## src/rtl/multicycle_controller.sv

```systemverilog
// Multicycle MIPS control FSM: sequences fetch/decode/execute/memory/writeback
// and drives the shared memory port, ALU muxes, PC and register-file enables.
module multicycle_controller #(
  parameter int unsigned STATE_W = 4
) (
  input  logic               clk,
  input  logic               reset,
  input  logic [5:0]         op,
  input  logic [5:0]         funct,
  input  logic               zero,
  input  logic               mem_ready,
  output logic               iord,
  output logic               memwrite,
  output logic               irwrite,
  output logic               pcen,
  output logic               regdst,
  output logic               memtoreg,
  output logic               regwrite,
  output logic               alusrca,
  output logic [1:0]         alusrcb,
  output logic [1:0]         pcsrc,
  output logic [2:0]         alucontrol,
  output logic               instr_done,
  output logic               illegal_op,
  output logic [STATE_W-1:0] dbg_state
);

  localparam logic [STATE_W-1:0] FETCH   = STATE_W'(0);
  localparam logic [STATE_W-1:0] DECODE  = STATE_W'(1);
  localparam logic [STATE_W-1:0] MEMADR  = STATE_W'(2);
  localparam logic [STATE_W-1:0] MEMRD   = STATE_W'(3);
  localparam logic [STATE_W-1:0] MEMWB   = STATE_W'(4);
  localparam logic [STATE_W-1:0] MEMWR   = STATE_W'(5);
  localparam logic [STATE_W-1:0] EXECUTE = STATE_W'(6);
  localparam logic [STATE_W-1:0] ALUWB   = STATE_W'(7);
  localparam logic [STATE_W-1:0] BRANCH  = STATE_W'(8);
  localparam logic [STATE_W-1:0] ADDIEX  = STATE_W'(9);
  localparam logic [STATE_W-1:0] ADDIWB  = STATE_W'(10);
  localparam logic [STATE_W-1:0] JUMP    = STATE_W'(11);

  localparam logic [5:0] OP_RTYPE = 6'b000000;
  localparam logic [5:0] OP_LW    = 6'b100011;
  localparam logic [5:0] OP_SW    = 6'b101011;
  localparam logic [5:0] OP_BEQ   = 6'b000100;
  localparam logic [5:0] OP_ADDI  = 6'b001000;
  localparam logic [5:0] OP_J     = 6'b000010;

  localparam logic [2:0] ALU_AND = 3'b000;
  localparam logic [2:0] ALU_OR  = 3'b001;
  localparam logic [2:0] ALU_ADD = 3'b010;
  localparam logic [2:0] ALU_SUB = 3'b110;
  localparam logic [2:0] ALU_SLT = 3'b111;

  logic [STATE_W-1:0] state;
  logic [STATE_W-1:0] next_state;

  // State register; reset drops any in-flight instruction back to fetch.
  always_ff @(posedge clk or negedge reset) begin
    if (!reset) state <= FETCH;
    else        state <= next_state;
  end

  // Next-state and Moore outputs; write strobes are masked while in reset.
  always_comb begin
    next_state = FETCH;
    iord       = 1'b0;
    memwrite   = 1'b0;
    irwrite    = 1'b0;
    pcen       = 1'b0;
    regdst     = 1'b0;
    memtoreg   = 1'b0;
    regwrite   = 1'b0;
    alusrca    = 1'b0;
    alusrcb    = 2'b00;
    pcsrc      = 2'b00;
    alucontrol = ALU_ADD;
    instr_done = 1'b0;
    illegal_op = 1'b0;

    case (state)
      FETCH: begin
        alusrcb    = 2'b01;
        irwrite    = mem_ready;
        pcen       = mem_ready;
        next_state = mem_ready ? DECODE : FETCH;
      end
      DECODE: begin
        alusrcb = 2'b11;
        case (op)
          OP_LW, OP_SW: next_state = MEMADR;
          OP_RTYPE:     next_state = EXECUTE;
          OP_BEQ:       next_state = BRANCH;
          OP_ADDI:      next_state = ADDIEX;
          OP_J:         next_state = JUMP;
          default: begin
            next_state = FETCH;
            illegal_op = 1'b1;
            instr_done = 1'b1;
          end
        endcase
      end
      MEMADR: begin
        alusrca    = 1'b1;
        alusrcb    = 2'b10;
        next_state = (op == OP_LW) ? MEMRD : MEMWR;
      end
      MEMRD: begin
        iord       = 1'b1;
        next_state = mem_ready ? MEMWB : MEMRD;
      end
      MEMWB: begin
        memtoreg   = 1'b1;
        regwrite   = 1'b1;
        instr_done = 1'b1;
      end
      MEMWR: begin
        iord       = 1'b1;
        memwrite   = 1'b1;
        instr_done = mem_ready;
        next_state = mem_ready ? FETCH : MEMWR;
      end
      EXECUTE: begin
        alusrca    = 1'b1;
        next_state = ALUWB;
        case (funct)
          6'b100000: alucontrol = ALU_ADD;
          6'b100010: alucontrol = ALU_SUB;
          6'b100100: alucontrol = ALU_AND;
          6'b100101: alucontrol = ALU_OR;
          6'b101010: alucontrol = ALU_SLT;
          default: begin
            next_state = FETCH;
            illegal_op = 1'b1;
            instr_done = 1'b1;
          end
        endcase
      end
      ALUWB: begin
        regdst     = 1'b1;
        regwrite   = 1'b1;
        instr_done = 1'b1;
      end
      BRANCH: begin
        alusrca    = 1'b1;
        alucontrol = ALU_SUB;
        pcsrc      = 2'b01;
        pcen       = zero;
        instr_done = 1'b1;
      end
      ADDIEX: begin
        alusrca    = 1'b1;
        alusrcb    = 2'b10;
        next_state = ADDIWB;
      end
      ADDIWB: begin
        regwrite   = 1'b1;
        instr_done = 1'b1;
      end
      JUMP: begin
        pcsrc      = 2'b10;
        pcen       = 1'b1;
        instr_done = 1'b1;
      end
      default: next_state = FETCH;
    endcase

    if (!reset) begin
      irwrite    = 1'b0;
      pcen       = 1'b0;
      regwrite   = 1'b0;
      memwrite   = 1'b0;
      instr_done = 1'b0;
      illegal_op = 1'b0;
    end
  end

  assign dbg_state = state;

endmodule

```

## config.mk

```make
export PLATFORM = asap7
export DESIGN_NAME = multicycle_controller
export DESIGN_NICKNAME = d
export VERILOG_FILES = /design/src/rtl/multicycle_controller.sv
export SDC_FILE = /design/constraint.sdc
export NUM_CORES = 1
export LEC_CHECK = 0
export BUFFER_PORTS_ARGS = -buffer_cell BUFx2_ASAP7_75t_R
export CAP_MARGIN = 20
export CORE_ASPECT_RATIO = 0.75
export CORE_MARGIN = 1
export CORE_UTILIZATION = 40
export CORNER = WC
export DETAILED_ROUTE_END_ITERATION = 7
export PLACE_DENSITY_LB_ADDON = 0.15
export SLEW_MARGIN = 40
export SYNTH_ARGS = -nofsm -noshare
export SYNTH_HDL_FRONTEND = slang
export SYNTH_SLANG_ARGS = --single-unit
```

## constraint.sdc

```tcl
# times in ps, capacitances in fF
create_clock -name clk -period 450 [get_ports clk]
set_clock_uncertainty 5 [all_clocks]
set_input_delay 90 -clock clk [delete_from_list [all_inputs] [get_ports clk]]
set_output_delay 90 -clock clk [all_outputs]
set_load 1 [all_outputs]
```

==> results of run 1 <==
-- routing by layer --
layer | part of all wire | vias to the layer above
M4 | 0.10 | 21
M6 | 0 | 0
M7 | 0 | -
M1 | - | 461
M2 | 0.39 | 556
M5 | 0.071 | 0
M3 | 0.44 | 74
-- critical path, delay by kind of cell, from the launching register on --
family,cells,cell delay [ps]
simple gates,3,117
compound gates,1,48
buf+inv,1,29
flops,1,114
-- final cells by class --
type | instances | area (um2) | share of cell area
Clock buffer | 3 | 0.2187 | 0.01347
Inverter | 13 | 0.6853 | 0.04219
Multi-Input combinational cell | 73 | 8.150 | 0.5018
Sequential cell | 4 | 1.516 | 0.09336
Tap cell | 32 | 0.9331 | 0.05745
Tie cell | 4 | 0.1750 | 0.01077
Timing Repair Buffer | 58 | 4.564 | 0.2810
-- power by group --
| group | internal (mW) | switching (mW) | leakage (nW) |
|---|---|---|---|
| combinational | 0.0166 | 0.0134 | 224 |
| sequential | 0.00621 | 0.000495 | 7.78 |
| clock | 0.00521 | 0.00310 | 2.83 |
-- what timing repair did --
action                                  CTS  global route
resized for setup                         7             7
pin swaps                                 1             5
setup buffers                             8             7
endpoints found under the setup margin    5             7
hold buffers                              0             0
-- placed cells by master (no fill, tap or decap), types with 3 or more instances in the layout --
cell type / instances
AND2x2: 7
AND2x4: 3
AND3x1: 9
AND4x1: 8
AO21x1: 5
AO221x2: 3
BUFx2: 50
BUFx3: 8
BUFx6f: 3
DFFASRHQNx1: 4
INVx1: 9
NAND2x1: 4
NOR2x1: 4
OA211x2: 3
OA21x2: 4
OR3x1: 5
TIEHIx1: 4
-- kinds of logic (layout without fill, tap and decap cells) --
group	count (synthesis)	after routing
AND/OR/NAND/NOR	46	46
AO/OA/AOI/OAI	24	24
buffers and inverters	20	74
flip-flops	4	4
XOR/XNOR	3	3
other	1	4
-- through the flow --
stage / area [um2] / TNS, ps / setup slack [ps] / utilization / power, mW
2_1_floorplan: 11.05 / 0 / 59.23 / - / 0.02533
3_3_place_gp: 14.45 / 0 / 16.63 / 0.5580 / 0.03212
3_5_place_dp: 14.45 / 0 / 13.45 / 0.5580 / 0.03232
4_1_cts: 15.50 / -1.546 / -1.546 / 0.5985 / 0.04285
5_1_grt: 16.24 / -30.94 / -11.26 / 0.6273 / 0.04713
6_report: 16.24 / -3.628 / -3.628 / 0.6273 / 0.04530
-- final timing paths --
kind                         startpoint      endpoint  slack (ps)  cells past startpoint
setup / recovery           dbg_state[2]    instr_done          -4                      5
hold / removal                    reset  dbg_state[0]          37                      1
setup reg to reg           dbg_state[1]  dbg_state[0]          81                      6
hold reg to reg            dbg_state[3]  dbg_state[3]         158                      3
max in group asynchronous         reset  dbg_state[3]         385                      1
min in group clk                  op[2]  dbg_state[0]         111                      3
==> run metrics, run 1 <==
Worst-path clk slew=14 ps; Final ANT Viol Nets=0; xor/xnor share of the synthesized area=0.04406; per-cell routed wire length=1.422 um; Layout Cells excl Fill=187; max reg flops=4; grt M2 use=0.1296; slew margin rel.=0.7574; Yosys cell types=32; Hold Vio Cnt, Final=0; area growth from synthesis to layout=48.74%; core region area=25.89 um2; Top Usage Layer GRT=M2; Yosys top cell by area=DFFASRHQNx1; critical path class=reg -> out; synth cell count leaders=AND2x2, AND3x1, INVx1; DRT Wirelength=266 um; routed vias/inst=5.947; Die Y=6.525 um; depth of the CTS H-tree=1; CP endpoint kind=primary output; Vias=1112; Synth Instances=98; HPWL Detailed=211.4 um; yosys warns=1; status=finished with violations; fin. max-slew vios=0; Power Density=2789 nW/um2; Critical Path Max Stage Delay=114 ps; Final WS setup=-3.628 ps; failing checks=setup timing; Inserted Diodes=0; insertion delay to the later sink of the worst-skew pair=50 ps; startpoint types=flip-flop; Worst-Margin Slew=77.64 ps; # setup viols final=1; Worst path slowest cell=DFFASRHQNx1; f_max=2204 MHz; GR Layer Usage M3=0.1210; area fraction of the dominant cell type after synthesis=0.1389; Period minus WS final=453.6 ps; vias in the first global route=1024; Post-layout nets=173; die width=8.033 um; crit-path cells=AND3x4 > AND2x4 > AND4x1 > AO221x1 > BUFx3; GRT Total Usage=0.06277; Min Hold Slack=37.13 ps; largest family of logic cells by synthesized area=simple AND/OR/NAND/NOR gates; Die Area=52.42 um2; largest net degree at the start of global routing=12; complex-gate fraction of the synthesized area=0.2750; Lkg Pwr=234.2 nW; Worst EP required=355 ps; ratio of cells with drive above 1 in the final layout=0.6000; CTS sink cnt=4; Rows=16; DRC viols=0; global-route M4 utilization=0.02566; Starting Density=0.4217; Inst Count DP=169; Root Driver=BUFx2; CTS tree=done; largest fanout on the critical path=4; sequential share of the synthesized area=0.1389; period utilisation layout=1.008; M3 wire length=116 um; Hold Crit Class=in -> async; RePlAce Congestion=0.4894; Port Buf Inserts=36; average size of a mapped cell=0.1114 um2; RSZ-0062 raised after global routing=yes; CTS Buffer Depth=2; Top Ports=37; cts bufs inserted=3; first-pass GRT wire length=426 um; Async SR Flop Fraction=1.000; Starting DRT DRC Count=24; crit path DAT=359 ps; WL M4=27 um; Seq cells post-synth=4; max-cap viol count=0; post-synthesis adder-cell area fraction=0; most common cell in the netlist=AND2x2; ys flop type=DFFASRHQNx1; global route total overflow=0; WL M2=103 um; maximum VDD drop=0.6335 mV; simple-gate share of the synthesized area=0.4059; dominant cells by area after synthesis=DFFASRHQNx1, AND2x2, AND4x1, AND3x1, AO221x2; mapped cell area=10.92 um2; fill count=151; drt pass-1 iters=3
No activity file was read; power rests on OpenSTA's default activity.
==> inputs of run 2 (changes only) <==
--- a/config.mk
+++ b/config.mk
@@ -9,7 +9,7 @@
 export CAP_MARGIN = 20
 export CORE_ASPECT_RATIO = 0.75
 export CORE_MARGIN = 1
-export CORE_UTILIZATION = 40
+export CORE_UTILIZATION = 48
 export CORNER = WC
 export DETAILED_ROUTE_END_ITERATION = 7
 export PLACE_DENSITY_LB_ADDON = 0.15
==> constraint.sdc (replaced) <==
# times in ps, capacitances in fF
create_clock -name clk -period 450 [get_ports clk]
set_clock_uncertainty 5 [all_clocks]
set_input_delay 90 -clock clk [delete_from_list [all_inputs] [get_ports clk]]
set_output_delay 90 -clock clk [all_outputs]
set_load 2 [all_outputs]
==> run 2 against run 1 <==
Against the previous run: the run still ends with setup timing unresolved; worst hold slack worse by 1.7 ps; first-iteration DRC count fell by 25%; die area fell by 12%; sequential cell count unchanged; global-route usage grew 0.58 points; non-clock buffer count down 4; via count fell by 0.54%; critical path depth unchanged; cell count down 3.2%; count of clock-buffer cells in the layout unchanged; register-to-register slack got worse by 21 ps; largest power group unchanged.
==> run metrics, run 2 (synthesized netlist as in run 1, its figures left out) <==
Top Ports=37 (unchanged); Net Sw Frac=0.4004 (+0.02450); Vias=1106 (-0.54%); startpoint types=flip-flop; first-pass GRT wire length=420 um (-1.4%); leading cell type in the layout, fill and taps excluded=BUFx2; status=finished with violations; Period minus WS final=459.3 ps (+5.636 ps); insertion delay to the later sink of the worst-skew pair=51 ps (about the same); M3 wire length=139 um (+20%); routed vias/inst=6.110 (+2.8%); WL M4=28 um (+3.7%); RSZ-0062 raised after global routing=yes; die width=7.507 um (-6.5%); Port Buf Inserts=36 (unchanged); CTS sink cnt=4 (unchanged); Inserted Diodes=0 (unchanged); largest fanout on the critical path=4 (unchanged); CTS Buffer Depth=2 (unchanged); hold_buf cts=0 (unchanged); crit path DAT=364 ps (+6 ps); Worst path slowest cell=DFFASRHQNx1; f_max=2177 MHz (-1.2%); Worst EP required=355 ps (about the same); sequential power share=0.160 (+0.012); largest net degree at the start of global routing=12 (unchanged); CTS tree=done; RePlAce Congestion=0.4872 (-0.45%); Inst Count DP=169 (unchanged); depth of the CTS H-tree=1 (unchanged); global route total overflow=0 (unchanged); area growth from synthesis to layout=48.20%; per-cell routed wire length=1.536 um (+8.0%); Die Y=6.130 um (-6.1%); DRC viols=0 (unchanged); Post-layout nets=169 (-2.3%); fin. max-slew vios=0 (unchanged); Starting DRT DRC Count=18 (-25%); Power Density=2826 nW/um2 (+1.3%); Hold Vio Cnt, Final=0 (unchanged); GRT Total Usage=0.06852 (+0.005751); Die Area=46.02 um2 (-12%); maximum VDD drop=1.558 mV (+150%); Final ANT Viol Nets=0 (unchanged); period utilisation layout=1.021 (+0.01252); max reg flops=4 (unchanged); Worst-Margin Slew=90.33 ps (+12.69 ps); WL M2=96 um (-6.8%); Layout Cells excl Fill=181 (-3.2%); crit-path cells=AND3x4 > AND2x4 > AND4x1 > AO221x1 > BUFx3; critical path class=reg -> out; failing checks=setup timing; DRT Wirelength=278 um (+4.5%); Combinational Power Share=0.654 (-0.014); CP endpoint kind=primary output; Final WS setup=-9.264 ps (-5.636 ps); setup TNS=-27.92 ps (-24.29 ps); vias in the first global route=1054 (+2.9%); Int Pwr=0.02718 mW (-3.1%); Root Driver=BUFx2; HPWL Detailed=207.3 um (-1.9%); # setup viols final=5 (+4); slew margin rel.=0.7177 (-0.03967); Starting Density=0.4944 (+0.07264); drt pass-1 iters=3 (unchanged); most frequent cells in the layout=BUFx2, INVx1, AND3x1; Hold Crit Class=in -> async; P_sw=0.01831 mW (+7.5%); core region area=22.09 um2 (-15%); Rows=15 (-1); Critical Path Max Stage Delay=120 ps (+6 ps); Lkg Pwr=245.3 nW (+4.8%); part of the power in the clock network=0.186 (+0.003); Worst-path clk slew=15 ps (+2 ps); max-cap viol count=0 (unchanged); ratio of cells with drive above 1 in the final layout=0.5894 (-0.01060); cts bufs inserted=3 (unchanged)
## run 2: changes by cell type in the layout (fill, tap and decap cells not counted), sizes merged
cell / before / now
BUF: 61 / 57
## run 2: power by group through the flow
stage	registers [mW]	clock network, mW	logic [mW]
2_1_floorplan	0.00714	0	0.0194
3_3_place_gp	0.00741	0	0.0255
3_5_place_dp	0.00742	0	0.0257
4_1_cts	0.00729	0.00855	0.0287
5_1_grt	0.00736	0.00928	0.0310
6_report	0.00731	0.00850	0.0299
## run 2: area by class of cell
| class | instances | area, um2 |
|---|---|---|
| Clock buffer | 3 | 0.2187 |
| Fill cell | 133 | 5.905 |
| Inverter | 13 | 0.6998 |
| Multi-Input combinational cell | 73 | 8.209 |
| Sequential cell | 4 | 1.516 |
| Tap cell | 30 | 0.8748 |
| Tie cell | 4 | 0.1750 |
| Timing Repair Buffer | 54 | 4.491 |
## run 2: layer usage
layer | vias up | track usage | part of all wire
M1 | 453 | - | -
M2 | 570 | 0.1273 | 0.35
M3 | 69 | 0.1537 | 0.50
M4 | 14 | 0.03006 | 0.10
M5 | 0 | 0.02073 | 0.047
M6 | 0 | 0 | 0
M7 | - | 0 | 0
## run 2: stage by stage
| stage | total power [mW] | worst slack (ps) | hold slack, ps | utilization | instance area [um2] |
|---|---|---|---|---|---|
| 3_5_place_dp | 0.03312 | 19.19 | 91.25 | 0.6541 | 14.45 |
| 6_report | 0.04574 | -9.264 | 35.42 | 0.7327 | 16.18 |
| 3_3_place_gp | 0.03294 | 22.04 | 89.97 | 0.6541 | 14.45 |
| 2_1_floorplan | 0.02653 | 51.20 | 56.75 | - | 11.05 |
| 4_1_cts | 0.04455 | -8.642 | 36.08 | 0.7102 | 15.69 |
| 5_1_grt | 0.04760 | -18.70 | 33.19 | 0.7327 | 16.18 |
## run 2: worst paths after layout
path / start / to / slack, ps / depth (start not counted)
worst max-delay path: dbg_state[1] / instr_done / -9 / 5
worst min-delay path: reset / dbg_state[2] / 35 / 1
worst max register to register: dbg_state[1] / dbg_state[0] / 60 / 7
worst min register to register: dbg_state[3] / dbg_state[0] / 164 / 2
max in group asynchronous: reset / dbg_state[1] / 385 / 1
min in group clk: op[1] / dbg_state[2] / 119 / 4
## run 2: timing repair
action	CTS	global route
endpoints found under the hold margin	0	0
endpoints found under the setup margin	7	7
setup buffers	7	2
pin swaps	5	5
resized for setup	15	9
gates cloned	0	0
## run 2: critical path, delay by kind of cell (launching register included)
family | cells | cell delay [ps]
flip-flops | 1 | 120
buffers and inverters | 1 | 31
AND/OR/NAND/NOR | 3 | 115
AO/OA/AOI/OAI | 1 | 46
==> inputs of run 3 (changes only) <==
--- a/config.mk
+++ b/config.mk
@@ -5,7 +5,7 @@
 export SDC_FILE = /design/constraint.sdc
 export NUM_CORES = 1
 export LEC_CHECK = 0
-export BUFFER_PORTS_ARGS = -buffer_cell BUFx2_ASAP7_75t_R
+export BUFFER_PORTS_ARGS = -buffer_cell BUFx4_ASAP7_75t_R
 export CAP_MARGIN = 20
 export CORE_ASPECT_RATIO = 0.75
 export CORE_MARGIN = 1
==> run 3 against run 2 <==
Against the previous run: non-clock buffer count increased by 8; sequential cell count is the same; count of clock-buffer cells in the layout stayed put; critical path depth is the same; sequential power is essentially flat; the run still ends with setup timing unresolved.
==> run metrics, run 3 (synthesized netlist as in run 1, its figures left out) <==
GRT Total Usage=0.08045 (+0.01193); period utilisation layout=1.025 (+0.004167); max reg flops=4 (unchanged); Worst EP required=355 ps (about the same); leading cell type in the layout, fill and taps excluded=BUFx4; Worst path slowest cell=DFFASRHQNx1; vias in the first global route=1150 (+9.1%); Critical Path Max Stage Delay=119 ps (about the same); RSZ-0062 raised after global routing=yes; Hold Vio Cnt, Final=0 (unchanged); f_max=2169 MHz (-0.41%); CP endpoint kind=primary output; largest net degree at the start of global routing=12 (unchanged); largest fanout on the critical path=3 (-1); die width=7.507 um (unchanged); Final ANT Viol Nets=0 (unchanged); CTS sink cnt=4 (unchanged); core region area=22.09 um2 (unchanged); Port Buf Inserts=36 (unchanged); power consumption=0.05132 mW (+12%); cts bufs inserted=3 (unchanged); CTS tree=done; insertion delay to the later sink of the worst-skew pair=51 ps (about the same); Worst-path clk slew=16 ps (about the same); CTS Buffer Depth=2 (unchanged); Die Area=46.02 um2 (unchanged); DRC viols=0 (unchanged); DRT Wirelength=282 um (+1.4%); routed vias/inst=6.238 (+2.1%); HPWL Detailed=218.9 um (+5.6%); drt pass-1 iters=2 (-1); first-pass GRT wire length=485 um (+15%); fin. max-slew vios=0 (unchanged); Die Y=6.130 um (unchanged); status=finished with violations; Final WS setup=-11.14 ps (-1.875 ps); global route total overflow=0 (unchanged); Rows=15 (unchanged); Placed Instance Area=15.57 um2 (+7.8%); Vias=1179 (+6.6%); slew margin rel.=0.7245 (+0.006790); Worst-Margin Slew=88.16 ps (-2.173 ps); Lkg Pwr=300.4 nW (+22%); crit path DAT=366 ps (+2 ps); max-cap viol count=0 (unchanged); Period minus WS final=461.1 ps (+1.875 ps); Root Driver=BUFx2; Hold Crit Class=in -> async; Power Density=2874 nW/um2 (+1.7%); maximum VDD drop=1.511 mV (-3.0%); ratio of cells with drive above 1 in the final layout=0.6226 (+0.03324); Starting DRT DRC Count=25 (+7); Inserted Diodes=0 (unchanged); Layout Cells excl Fill=189 (+4.4%); crit-path cells=AND3x4 > AND2x4 > AND4x1 > AO221x1 > BUFx6f; per-cell routed wire length=1.492 um (-2.9%); # setup viols final=7 (+2); depth of the CTS H-tree=1 (unchanged); Finished Cell Area=17.86 um2 (+10%); critical path class=reg -> out; failing checks=setup timing; most frequent cells in the layout=BUFx4, BUFx2, INVx1, AND3x1, BUFx6f; startpoint types=flip-flop; RePlAce Congestion=0.4714 (-3.2%); Post-layout nets=177 (+4.7%); Starting Density=0.4944 (unchanged); Inst Count DP=170 (+0.59%); area growth from synthesis to layout=63.56%; Top Ports=37 (unchanged)
[run 3: area by class of cell]
class	instances	area, um2
clock buffer	3	0.2187
inverter	13	0.6853
tap	30	0.8748
fill	120	4.228
tie	4	0.1750
timing repair buffer	62	6.211
sequential	4	1.516
multi-input combinational	73	8.179
[run 3: repair_timing]
item,in CTS,in global routing
setup buffers,15,1
hold buffers,0,0
setup endpoints to repair,8,10
cloned,0,0
gates resized for setup,17,11
pin swaps,5,1
[run 3: path summary, 6_finish.rpt]
check                      slack, ps           end    startpoint  depth (start not counted)
setup / recovery                 -11    instr_done  dbg_state[1]                          5
hold / removal                    37  dbg_state[1]         reset                          1
setup reg to reg                  50  dbg_state[2]  dbg_state[0]                          6
hold reg to reg                  162  dbg_state[2]  dbg_state[3]                          2
max in group asynchronous        388  dbg_state[3]         reset                          1
min in group clk                 121  dbg_state[2]         op[1]                          4
[run 3: layer usage]
metal | track usage | up-vias | wire length, um
M3 | 0.1733 | 84 | 138
M7 | 0 | - | 0
M4 | 0.02210 | 19 | 29
M1 | - | 470 | -
M6 | 0 | 0 | 0
M2 | 0.1625 | 606 | 102
M5 | 0.03258 | 0 | 12
[run 3: critical path: cells and delay by family, from the launching register on]
| family | cells | cell delay, ps |
|---|---|---|
| flip-flops | 1 | 119 |
| AND/OR/NAND/NOR | 3 | 114 |
| AO/OA/AOI/OAI | 1 | 51 |
| buffers and inverters | 1 | 29 |
[run 3: report_power, final]
part	switching (mW)	internal, mW	leakage (nW)
clock	0.00333	0.00521	2.83
sequential	0.00111	0.00621	7.78
combinational	0.0148	0.0203	290
total	0.0193	0.0317	300
[run 3: stage by stage]
step	TNS, ps	setup slack [ps]	util	hold slack (ps)
after floorplan	0	51.20	-	56.75
after global placement	0	14.98	0.7050	91.09
after detailed placement	0	11.91	0.7050	91.01
after CTS	-38.86	-10.42	0.7894	37.71
after global routing	-104.9	-19.15	0.8086	35.95
final	-38.91	-11.14	0.8086	37.02
